$ cat config.mk
export PLATFORM = asap7
export DESIGN_NAME = fb_scan_reader_flat
export DESIGN_NICKNAME = d
export VERILOG_FILES = /design/src/rtl/fb_scan_reader_pkg.sv /design/src/rtl/fb_scan_reader_if.sv /design/src/rtl/fb_pix_fifo2.sv /design/src/rtl/fb_scan_reader.sv /design/src/flat_wrapper.sv
export SDC_FILE = /design/constraint.sdc
export NUM_CORES = 1
export LEC_CHECK = 0
export BUFFER_PORTS_ARGS = -buffer_cell BUFx2_ASAP7_75t_R
export CAP_MARGIN = 20
export CORE_ASPECT_RATIO = 1.4
export CORE_MARGIN = 2
export CORE_UTILIZATION = 35
export CORNER = BC
export DETAILED_ROUTE_END_ITERATION = 12
export HOLD_SLACK_MARGIN = 10.0
export PLACE_DENSITY = 0.51
export SYNTH_ARGS = -nofsm -noshare
export SYNTH_HDL_FRONTEND = slang
export SYNTH_SLANG_ARGS = --single-unit
export TNS_END_PERCENT = 1
$ cat constraint.sdc
# times in ps, capacitances in fF
create_clock -name clock -period 255 [get_ports clock]
set_input_delay 12.75 -clock clock [delete_from_list [all_inputs] [get_ports clock]]
set_output_delay 12.75 -clock clock [all_outputs]
set_load 5 [all_outputs]
$ cat src/rtl/fb_scan_reader_pkg.sv
// fb_scan_reader_pkg: shared Pong screen geometry and scan-reader FSM state type
package fb_scan_reader_pkg;
    localparam int SCREEN_W  = 240;
    localparam int SCREEN_H  = 320;
    localparam int PIX_W     = 16;
    localparam int FB_ADDR_W = 17;
    typedef enum logic [1:0] {IDLE, RUN, DRAIN} state_t;
endpackage

$ cat src/rtl/fb_scan_reader_if.sv
// fb_scan_reader_if: framebuffer read port plus outgoing pixel stream
interface fb_scan_reader_if import fb_scan_reader_pkg::*; #(
    parameter int ADDR_W = FB_ADDR_W,
    parameter int DATA_W = PIX_W
);
    logic              ram_rd;
    logic [ADDR_W-1:0] ram_addr;
    logic [DATA_W-1:0] ram_rdata;
    logic [DATA_W-1:0] pix_data;
    logic              pix_valid, pix_ready, pix_sof, pix_eol;
    modport master(output ram_rd, ram_addr, pix_data, pix_valid, pix_sof, pix_eol, input ram_rdata, pix_ready);
    modport slave(input ram_rd, ram_addr, pix_data, pix_valid, pix_sof, pix_eol, output ram_rdata, pix_ready);
endinterface

$ cat src/rtl/fb_pix_fifo2.sv
// fb_pix_fifo2: two-entry FIFO carrying {last, eol, sof, data} for the scan reader
module fb_pix_fifo2 import fb_scan_reader_pkg::*; #(
    parameter int W = PIX_W + 3
) (
    input  logic         clock,
    input  logic         reset,
    input  logic         wr,
    input  logic [W-1:0] wdata,
    input  logic         rd,
    output logic [W-1:0] rdata,
    output logic         empty,
    output logic [1:0]   count
);
    logic [W-1:0] mem [2];
    logic wp, rp;
    assign rdata = mem[rp];
    assign empty = count == 2'd0;
    always_ff @(posedge clock) begin
        if (reset) begin
            mem[0] <= '0;
            mem[1] <= '0;
            wp     <= 1'b0;
            rp     <= 1'b0;
            count  <= 2'd0;
        end else begin
            if (wr) begin
                mem[wp] <= wdata;
                wp      <= !wp;
            end
            if (rd) rp <= !rp;
            count <= count + {1'b0, wr} - {1'b0, rd};
        end
    end
endmodule

$ cat src/rtl/fb_scan_reader.sv
// fb_scan_reader: raster-order framebuffer reader streaming pixels with sof/eol markers
// Reads have fixed 1-cycle latency; a 2-entry FIFO absorbs sink backpressure.
module fb_scan_reader import fb_scan_reader_pkg::*; #(
    parameter int X_MAX  = SCREEN_W - 1,
    parameter int Y_MAX  = SCREEN_H - 1,
    parameter int ADDR_W = FB_ADDR_W,
    parameter int DATA_W = PIX_W
) (
    input  logic clock,
    input  logic reset,
    input  logic start,
    output logic busy,
    output logic frame_done,
    fb_scan_reader_if.master bus
);
    localparam int XW = $clog2(X_MAX + 2);
    localparam int YW = $clog2(Y_MAX + 2);
    localparam logic [XW-1:0] XL = XW'(X_MAX);
    localparam logic [YW-1:0] YL = YW'(Y_MAX);
    state_t state, state_nx;
    logic [XW-1:0] x;
    logic [YW-1:0] y;
    logic [ADDR_W-1:0] addr;
    logic inflight, issue, pop, empty, x_end, y_end;
    logic [2:0] flags;
    logic [1:0] count;
    logic [DATA_W+2:0] head;
    assign x_end = x == XL;
    assign y_end = y == YL;
    assign pop = !empty && bus.pix_ready;
    assign busy = state != IDLE;
    assign bus.ram_rd = issue;
    assign bus.ram_addr = addr;
    assign bus.pix_valid = !empty;
    assign bus.pix_data = head[DATA_W-1:0];
    assign bus.pix_sof = head[DATA_W];
    assign bus.pix_eol = head[DATA_W+1];
    // the budget counts the read in flight, so the FIFO can never overflow
    always_comb begin
        issue = state == RUN && ({1'b0, count} + {2'b0, inflight}) < (3'd2 + {2'b0, pop});
        state_nx = state;
        if (state == IDLE && start) state_nx = RUN;
        if (issue && x_end && y_end) state_nx = DRAIN;
        if (state == DRAIN && pop && head[DATA_W+2]) state_nx = IDLE;
    end
    always_ff @(posedge clock) begin
        state <= reset ? IDLE : state_nx;
    end
    always_ff @(posedge clock) begin
        if (reset) begin
            x          <= '0;
            y          <= '0;
            addr       <= '0;
            inflight   <= 1'b0;
            flags      <= 3'd0;
            frame_done <= 1'b0;
        end else begin
            inflight   <= issue;
            flags      <= {x_end && y_end, x_end, x == '0 && y == '0};
            frame_done <= state == DRAIN && state_nx == IDLE;
            if (state == IDLE && start) begin
                x    <= '0;
                y    <= '0;
                addr <= '0;
            end else if (issue) begin
                x    <= x_end ? '0 : x + XW'(1);
                y    <= y + YW'(x_end);
                addr <= addr + ADDR_W'(1);
            end
        end
    end
    fb_pix_fifo2 #(.W(DATA_W + 3)) u_fifo (
        .clock (clock),
        .reset (reset),
        .wr    (inflight),
        .wdata ({flags, bus.ram_rdata}),
        .rd    (pop),
        .rdata (head),
        .empty (empty),
        .count (count)
    );
endmodule
$ cat src/flat_wrapper.sv
// flat-port wrapper written by rule: the top's interface ports become plain ports
module fb_scan_reader_flat import fb_scan_reader_pkg::*;
#(
    parameter int X_MAX  = SCREEN_W - 1,
    parameter int Y_MAX  = SCREEN_H - 1,
    parameter int ADDR_W = FB_ADDR_W,
    parameter int DATA_W = PIX_W
)
  (clock, reset, start, busy, frame_done, bus_ram_rd, bus_ram_addr, bus_pix_data, bus_pix_valid, bus_pix_sof, bus_pix_eol, bus_ram_rdata, bus_pix_ready);
  fb_scan_reader_if #(.ADDR_W(ADDR_W), .DATA_W(DATA_W)) bus_i ();
  input  logic clock;
  input  logic reset;
  input  logic start;
  output logic busy;
  output logic frame_done;
  output wire logic [$bits(bus_i.ram_rd)-1:0] bus_ram_rd;
  output wire logic [$bits(bus_i.ram_addr)-1:0] bus_ram_addr;
  output wire logic [$bits(bus_i.pix_data)-1:0] bus_pix_data;
  output wire logic [$bits(bus_i.pix_valid)-1:0] bus_pix_valid;
  output wire logic [$bits(bus_i.pix_sof)-1:0] bus_pix_sof;
  output wire logic [$bits(bus_i.pix_eol)-1:0] bus_pix_eol;
  input wire logic [$bits(bus_i.ram_rdata)-1:0] bus_ram_rdata;
  input wire logic [$bits(bus_i.pix_ready)-1:0] bus_pix_ready;
  assign bus_ram_rd = bus_i.ram_rd;
  assign bus_ram_addr = bus_i.ram_addr;
  assign bus_pix_data = bus_i.pix_data;
  assign bus_pix_valid = bus_i.pix_valid;
  assign bus_pix_sof = bus_i.pix_sof;
  assign bus_pix_eol = bus_i.pix_eol;
  assign bus_i.ram_rdata = bus_ram_rdata;
  assign bus_i.pix_ready = bus_pix_ready;
  fb_scan_reader #(.X_MAX(X_MAX), .Y_MAX(Y_MAX), .ADDR_W(ADDR_W), .DATA_W(DATA_W)) u_core (.clock(clock), .reset(reset), .start(start), .busy(busy), .frame_done(frame_done), .bus(bus_i));
endmodule
==> results of run 1 <==
-- final cells by class --
| type | count | area share, % |
|---|---|---|
| inverter | 71 | 4.51 |
| timing repair buffer | 151 | 16.2 |
| sequential | 84 | 35.5 |
| tap | 106 | 4.48 |
| multi-input combinational | 228 | 36.0 |
| clock inverter | 4 | 0.613 |
| clock buffer | 12 | 2.64 |
-- through the flow --
step	total power, mW	cells	worst slack, ps
after floorplan	0.608	402	27.0
after global placement	0.635	556	24.1
after detailed placement	0.635	556	21.7
after CTS	1.04	654	8.94
after global routing	1.06	656	1.09
final	1.04	656	10.8
-- flip-flops by register name, summed over array words and instances, names as in the netlist, 2 cells and up, named ones only --
signal and flops:
u_core.x 8, u_core.state 2, u_core.y 9, u_core.u_fifo.mem 38, u_core.flags 3, u_core.bus.ram_addr 17
u_core.u_fifo.count 2
-- worst max-delay path, delay by kind of cell (launching register included) --
family / cells / cell delay [ps]
compound gates: 2 / 69
buf+inv: 1 / 28
flops: 1 / 54
simple gates: 1 / 29
-- routing by layer --
| metal | GRT usage, % | wire length, µm | share of wire, % |
|---|---|---|---|
| M4 | 1.74 | 72 | 6.5 |
| M2 | 10.6 | 449 | 40 |
| M3 | 10.5 | 549 | 49 |
| M7 | 0 | 0 | 0 |
| M6 | 0 | 0 | 0 |
| M5 | 1.70 | 41 | 3.7 |
-- cells in the mapped netlist --
cell type | number | area, µm²
AND2x2 | 18 | 1.57
AND2x4 | 2 | 0.292
AND3x1 | 15 | 1.31
AND3x2 | 4 | 0.408
AND4x1 | 6 | 0.612
AND5x1 | 3 | 0.350
AO21x1 | 8 | 0.700
AO22x1 | 38 | 4.99
AOI211x1 | 2 | 0.350
AOI21x1 | 1 | 0.117
BUFx2 | 17 | 1.24
BUFx3 | 1 | 0.0875
BUFx6f | 1 | 0.146
DFFHQNx1 | 84 | 24.5
INVx1 | 71 | 3.11
NAND2x1 | 26 | 2.27
NOR2x1 | 5 | 0.437
OA211x2 | 3 | 0.350
OA21x2 | 24 | 2.45
OAI21x1 | 13 | 1.52
OR2x2 | 6 | 0.525
OR3x1 | 16 | 1.40
OR3x2 | 2 | 0.204
OR4x1 | 5 | 0.510
OR4x2 | 2 | 0.233
OR5x1 | 12 | 1.40
XNOR2x1 | 1 | 0.175
XNOR2x2 | 10 | 1.60
XOR2x2 | 6 | 0.962
-- placed cells by master (no fill, tap or decap), types with 5 or more instances in the layout --
cell and n:
NAND2x1 26, BUFx3 8, OAI21x1 13, INVx1 71, AND4x1 6, OR3x1 16
OR4x1 5, BUFx2 142, XNOR2x2 10, BUFx4 9, OR2x2 6, AND3x1 15
XOR2x2 6, AND2x2 18, AO21x1 8, AO22x1 38, DFFHQNx1 84, OA21x2 24
OR5x1 12
-- worst min path at each step --
stage                      start                        to  slack [ps]  cells past startpoint
2_1_floorplan   bus_ram_rdata[0]   u_core.u_fifo.mem[0][0]          15                      1
3_3_place_gp   bus_ram_rdata[10]  u_core.u_fifo.mem[1][10]          28                      2
3_5_place_dp    bus_ram_rdata[7]   u_core.u_fifo.mem[1][7]          28                      2
4_1_cts         bus_ram_rdata[2]   u_core.u_fifo.mem[0][2]          10                      5
5_1_grt        bus_ram_rdata[15]  u_core.u_fifo.mem[0][15]          11                      5
6_report       bus_ram_rdata[15]  u_core.u_fifo.mem[0][15]          12                      5
-- repair_timing --
action / 4_1_cts / 5_1_grt
setup endpoints to repair: 1 / 0
endpoints found under the hold margin: 37 / 2
hold buffers: 82 / 2
setup buffers: 0 / 0
resized for setup: 1 / 0
-- where the power goes --
group          switching (mW)  total (mW)  internal [mW]
clock network           0.194       0.397          0.203
registers             0.00787       0.514          0.507
logic                  0.0614       0.125         0.0631
-- kinds of logic after synthesis --
kind of cell              after synthesis  share of synthesized area, %
buffers and inverters                  90                          8.51
xor gates and xnor gates               17                          5.09
AOI/OAI and AO/OA                      89                          19.5
DFF                                    84                          45.5
and+or+nand+nor                       122                          21.4
==> qor.yml, run 1 <==
status: "complete, no violations"
ys_seq_area_share_pct: 45.5
syn_area_per_cell_um2: 0.134
tns_ps: 0
syn_to_final_growth_pct: 28.1
r2r_end: "u_core.state[1]"
mappedNetlistArea_um2: 53.8
finalWirelength_mm: 1.11
die_x_um: 14.5
critPathSlowestCell: "DFFHQNx1"
regArea_um2: 24.5
die_area_um2: 270
ff2ff_path_depth: 6
vias: 3851
overflow: 0
cp-endpoint: "bus_ram_rd"
yosysWarnings: 1
yosysUniqueCellTypes: 29
critPathLaunchType: "register"
leakagePower_nw: 42.7
setup_viol: 0
utilization_pct: 46.2
grt_max_degree: 21
fp.coreArea_um2: 149
period_minus_slack_ps: 244
max_slew_margin_pct: 66.8
clk_root_buffer_cell: "BUFx4"
worstSetupPathType: "reg2out"
startpoint: "u_core.u_fifo.count[0]"
ios: 59
drv_slew: 0
syn_inst: 402
drtIter0Drc: 76
rsz0062_at_grt: "no"
hold_path_class: "in2reg"
port_buffers: 58
layout.nets: 565
cts_tree: "built"
whs_ps: 12.0
fillers: 767
syn_nets: 422
maxClockFrequency_mhz: 4090
critPathCaptureType: "primary output"
clkLatencyLatePin_ps: 48
max-clock-path-buffers: 2
drv_cap: 0
finalCritPeriodShare_pct: 95.8
grtUsageTotal_pct: 5.06
path_cells: "OA21x2, AOI21x1, NOR2x2, BUFx2"
dp_hpwl_um: 748
dr.pass1.iters: 2
drc_errors: 0
rows: 53
die_y_um: 18.7
final_area_um2: 68.9
multi_input_area_um2: 24.8
gp_congestion: 0.531
wire_per_inst_um: 1.70
regToRegSetupSlack_ps: 21
grt_pass1_wl_mm: 1.81
worst_pin_slew_ps: 106
viasPerCell: 5.87
final_antenna_net_count: 0
grt_pass1_vias: 3740
initial_core_util_pct: 36.1
path_max_fanout: 17
ir_worst_vdd_uv: 4920
max_stage_delay_ps: 54
skew_ps: 3.24
drive_gt1_share_pct: 44.5
cts_inserted_buffers: 9
p_per_area_mw_per_mm2: 15000
critPathRequiredTime_ps: 242
n_antenna_cell: 0
arrival_ps: 231
numClockSinks: 84
synth_seq_cells: 84
htree_levels: 3
r2r_start: "u_core.x[1]"
hold_violations: 0
dpl_cell_area_um2: 60.5
clk_pin_slew_ps: 21
Note: power is estimated with default switching activity, not from simulation.
==> run 2: changes to the inputs <==
CORE_ASPECT_RATIO = 0.7   (was 1.4)
==> qor.yml, run 2 (same netlist as run 1, synthesis figures left out) <==
critPathCaptureType: "primary output"  # unchanged
r2r_start: "u_core.x[1]"  # unchanged
drv_slew: 0  # unchanged
overflow: 0  # unchanged
final_common_cell: "BUFx2"  # unchanged
n_antenna_cell: 0  # unchanged
maxClockFrequency_mhz: 4260  # was 4090 MHz
ios: 59  # unchanged
max-clock-path-buffers: 2  # unchanged
wl_m2_um: 535  # was 449 µm
cts_tree: "built"  # unchanged
grt_pass1_wl_mm: 1.84  # was 1.81 mm
tns_ps: 0  # unchanged
drc_errors: 0  # unchanged
hold_violations: 0  # unchanged
vias: 4035  # was 3851
drv_cap: 0  # unchanged
ir_worst_vdd_uv: 3590  # was 4920 µV
p_sw_share_pct: 25.1  # was 25.4%
seq_power_share_pct: 53.0  # was 49.7%
largest_reg_flops: 38  # unchanged
p_int_mw: 0.727  # was 0.772 mW
path_max_fanout: 17  # unchanged
grt_pass1_vias: 3739  # was 3740
p_clk_share_pct: 34.2  # was 38.3%
switching_power_mw: 0.244  # was 0.264 mW
gp_congestion: 0.526  # was 0.531
finalCritPeriodShare_pct: 92.1  # was 95.8%
p_per_area_mw_per_mm2: 14400  # was 15000 mW/mm²
period_minus_slack_ps: 235  # was 244 ps
regToRegSetupSlack_ps: 23  # was 21 ps
initial_core_util_pct: 36.5  # was 36.1%
numClockSinks: 84  # unchanged
setup_viol: 0  # unchanged
viasPerCell: 6.45  # was 5.87
die_y_um: 14.4  # was 18.7 µm
rsz0062_at_grt: "no"  # unchanged
route.m4.wl_um: 74  # was 72 µm
arrival_ps: 222  # was 231 ps
dp_hpwl_um: 739  # was 748 µm
fin_cells: 626  # was 656
m3_length_um: 485  # was 549 µm
layout_common_cells: "146 x BUFx2, 84 x DFFHQNx1, 71 x INVx1"  # was 142 x BUFx2, 84 x DFFHQNx1, 71 x INVx1
worst_pin_slew_ps: 102  # was 106 ps
grt_max_degree: 37  # was 21
r2r_end: "u_core.y[0]"  # was u_core.state[1]
clkLatencyLatePin_ps: 48  # about the same
dr.pass1.iters: 4  # was 2
htree_levels: 3  # unchanged
max_slew_margin_pct: 68.1  # was 66.8%
critPathRequiredTime_ps: 242  # about the same
rows: 37  # was 53
wire_per_inst_um: 1.80  # was 1.70 µm
utilization_pct: 45.9  # was 46.2%
clk_root_buffer_cell: "BUFx4"  # unchanged
fp.coreArea_um2: 147  # was 149 µm²
cts_inserted_buffers: 9  # unchanged
grtUsageTotal_pct: 5.12  # was 5.06%
drtIter0Drc: 116  # was 76
status: "complete, no violations"  # unchanged
layout.nets: 567  # was 565
die_x_um: 18.8  # was 14.5 µm
worstSetupPathType: "reg2out"  # unchanged
port_buffers: 58  # unchanged
syn_to_final_growth_pct: 25.7  # was 28.1%
skew_ps: 2.73  # was 3.24 ps
min_from: "bus_ram_rdata[1]"  # was bus_ram_rdata[15]
dpl.cell_count: 523  # was 556
leakagePower_nw: 42.2  # was 42.7 nW
finalWirelength_mm: 1.13  # was 1.11 mm
drive_gt1_share_pct: 44.7  # was 44.5%
final_antenna_net_count: 0  # unchanged
critPathLaunchType: "register"  # unchanged
clk_pin_slew_ps: 18  # was 21 ps
die_area_um2: 271  # was 270 µm²
p_comb_share_pct: 12.8  # was 12.0%
total_power_mw: 0.971  # was 1.04 mW
hold_path_class: "in2reg"  # unchanged
top_register: "u_core.u_fifo.mem"  # unchanged
ff2ff_path_depth: 5  # was 6
min_to: "u_core.u_fifo.mem[0][1]"  # was u_core.u_fifo.mem[0][15]
hold_path_depth: 5  # unchanged
## run 2: cell types whose count changed in the layout (fill, tap and decap cells not counted), sizes merged
cell and change:
INV -1, BUF +3
## run 2: per-layer routing
layer	part of all wire [%]	track usage, %	up-vias
M1	-	-	1647
M2	47	12.5	2169
M3	43	8.86	175
M4	6.6	2.28	44
M5	2.8	1.46	0
M6	0	0	0
M7	0	0	-
## run 2: layout make-up
type,instances,area (µm²)
Inverter,71,3.11
Multi-Input combinational cell,228,24.8
Sequential cell,84,24.5
Tap cell,74,2.16
Timing Repair Buffer,153,11.3
Clock buffer,13,1.57
Fill cell,747,79.6
Clock inverter,3,0.219
## run 2: per-stage QoR
step | worst slack (ps) | area (µm²) | hold WS [ps]
finish | 20.1 | 67.7 | 12.6
CTS | 5.54 | 67.4 | 10.4
detailed placement | 21.9 | 59.4 | 28.0
global placement | 23.8 | 59.4 | 27.8
floorplan | 27.0 | 53.8 | 15.4
global route | 9.40 | 67.7 | 10.1
## run 2: worst max path at each step
stage | start | to | depth (start not counted)
2_1_floorplan | u_core.x[0] | u_core.y[7] | 5
3_3_place_gp | u_core.x[1] | u_core.y[7] | 5
3_5_place_dp | u_core.x[1] | u_core.y[7] | 5
4_1_cts | u_core.inflight | bus_ram_rd | 4
5_1_grt | u_core.state[1] | bus_ram_rd | 3
6_report | u_core.state[1] | bus_ram_rd | 3
## run 2: power by group through the flow
stage	Sequential, mW	Clock, mW	Combinational (mW)
after floorplan	0.533	0	0.0748
after global placement	0.534	0	0.0998
after detailed placement	0.534	0	0.100
after CTS	0.515	0.339	0.125
after global routing	0.515	0.353	0.130
final	0.515	0.332	0.125
## run 2: timing repair
action	CTS	global route
hold endpoints to repair	37	1
setup endpoints to repair	1	1
resized for setup	1	0
gates cloned	0	0
pin swaps	0	1
setup buffers	0	2
hold buffers	84	1
## run 2: critical path: stages, from the launching register on
cell and delay (ps):
DFFHQNx1 53, NAND2x1 56, NOR2x2 33, BUFx2 28
==> run 3: changes to the inputs <==
CTS_BUF_LIST = BUFx16f_ASAP7_75t_R   (was unset)
==> qor.yml, run 3 (same netlist as run 1, synthesis figures left out) <==
tns_ps: 0  # unchanged
leakagePower_nw: 42.1  # was 42.2 nW
dp_hpwl_um: 739  # unchanged
hold_path_class: "in2reg"  # unchanged
die_y_um: 14.4  # unchanged
p_per_area_mw_per_mm2: 18300  # was 14400 mW/mm²
grt_pass1_vias: 3547  # was 3739
layout_common_cells: "104 x BUFx2, 84 x DFFHQNx1, 74 x INVx1"  # was 146 x BUFx2, 84 x DFFHQNx1, 71 x INVx1
maxClockFrequency_mhz: 4220  # was 4260 MHz
finalWirelength_mm: 1.10  # was 1.13 mm
hold_path_depth: 4  # was 5
top_register: "u_core.u_fifo.mem"  # unchanged
total_power_mw: 1.21  # was 0.971 mW
max-clock-path-buffers: 2  # unchanged
largest_reg_flops: 38  # unchanged
worstSetupPathType: "reg2out"  # unchanged
cts_tree: "built"  # unchanged
vias: 3842  # was 4035
die_area_um2: 271  # unchanged
final_common_cell: "BUFx2"  # unchanged
grtUsageTotal_pct: 5.00  # was 5.12%
skew_ps: 4.33  # was 2.73 ps
rsz0062_at_grt: "no"  # unchanged
drv_slew: 0  # unchanged
port_buffers: 58  # unchanged
setup_viol: 0  # unchanged
dr.pass1.iters: 3  # was 4
drive_gt1_share_pct: 39.7  # was 44.7%
path_max_fanout: 17  # unchanged
numClockSinks: 84  # unchanged
clk_pin_slew_ps: 9  # was 18 ps
gp_congestion: 0.526  # unchanged
critPathLaunchType: "register"  # unchanged
clk_root_buffer_cell: "BUFx16f"  # was BUFx4
ir_worst_vdd_uv: 4970  # was 3590 µV
critPathRequiredTime_ps: 242  # about the same
initial_core_util_pct: 36.5  # unchanged
drtIter0Drc: 106  # was 116
cts_inserted_buffers: 9  # unchanged
hold_violations: 0  # unchanged
viasPerCell: 6.57  # was 6.45
arrival_ps: 224  # was 222 ps
grt_max_degree: 37  # unchanged
worst_pin_slew_ps: 99.6  # was 102 ps
grt_pass1_wl_mm: 1.78  # was 1.84 mm
n_antenna_cell: 0  # unchanged
fp.coreArea_um2: 147  # unchanged
critPathCaptureType: "primary output"  # unchanged
final_antenna_net_count: 0  # unchanged
htree_levels: 3  # unchanged
period_minus_slack_ps: 237  # was 235 ps
status: "complete, no violations"  # unchanged
wire_per_inst_um: 1.88  # was 1.80 µm
max_slew_margin_pct: 68.9  # was 68.1%
syn_to_final_growth_pct: 23.4  # was 25.7%
layout.nets: 526  # was 567
overflow: 0  # unchanged
ff2ff_path_depth: 5  # unchanged
finalCritPeriodShare_pct: 93.0  # was 92.1%
rows: 37  # unchanged
ios: 59  # unchanged
die_x_um: 18.8  # unchanged
drv_cap: 0  # unchanged
clkLatencyLatePin_ps: 39  # was 48 ps
drc_errors: 0  # unchanged
## run 3: cell types whose count changed in the layout (fill, tap and decap cells not counted)
cell,before,now
BUFx4,9,0
BUFx16f,0,10
BUFx3,10,8
BUFx2,146,104
INVx1,71,74
BUFx24,1,0
## run 3: metal layers
layer / routed length [µm] / global-route usage, % / vias to the layer above
M6: 0 / 0 / 0
M3: 456 / 8.14 / 147
M7: 0 / 0 / -
M2: 534 / 12.5 / 2084
M4: 76 / 2.44 / 46
M5: 35 / 1.56 / 0
M1: - / - / 1565
## run 3: repair_timing
action / in CTS / in global routing
setup endpoints to repair: 0 / 1
setup buffers: 0 / 0
gates resized for setup: 0 / 1
hold buffers: 46 / 0
hold endpoints to repair: 37 / 0
## run 3: critical path: stages (launching register included)
cell and delay (ps):
DFFHQNx1 54, AO21x1 25, AOI21x1 42, NOR2x2 30, BUFx2 28
## run 3: path summary, 6_finish.rpt
check | from | to | slack [ps]
hold / removal | reset | u_core.flags[2] | 11
setup / recovery | u_core.inflight | bus_ram_rd | 18
hold reg to reg | u_core.flags[2] | u_core.u_fifo.mem[0][18] | 41
setup reg to reg | u_core.x[1] | u_core.y[0] | 21
## run 3: where the power goes
part,internal [mW],switching (mW),leakage (nW)
Clock,0.363,0.214,3.46
Combinational,0.0545,0.0594,24.8
Sequential,0.514,0.00746,13.8
Total,0.932,0.281,42.1
## run 3: through the flow
stage | cell area, µm² | std cells | utilization [%] | worst slack, ps | hold slack, ps
floorplan | 53.8 | 402 | - | 27.0 | 15.4
global placement | 59.4 | 523 | 40.4 | 23.8 | 27.8
detailed placement | 59.4 | 523 | 40.4 | 21.9 | 28.0
CTS | 66.3 | 585 | 45.0 | 5.60 | 10.5
global route | 66.4 | 585 | 45.1 | 8.55 | 10.6
finish | 66.4 | 585 | 45.1 | 17.9 | 11.0
## run 3: cell type report
| cell class | count | area [µm²] |
|---|---|---|
| tap | 74 | 2.16 |
| inverter | 71 | 3.11 |
| fill | 746 | 80.9 |
| sequential | 84 | 24.5 |
| timing repair buffer | 112 | 8.28 |
| clock buffer | 10 | 3.21 |
| clock inverter | 6 | 0.350 |
| multi-input combinational | 228 | 24.8 |
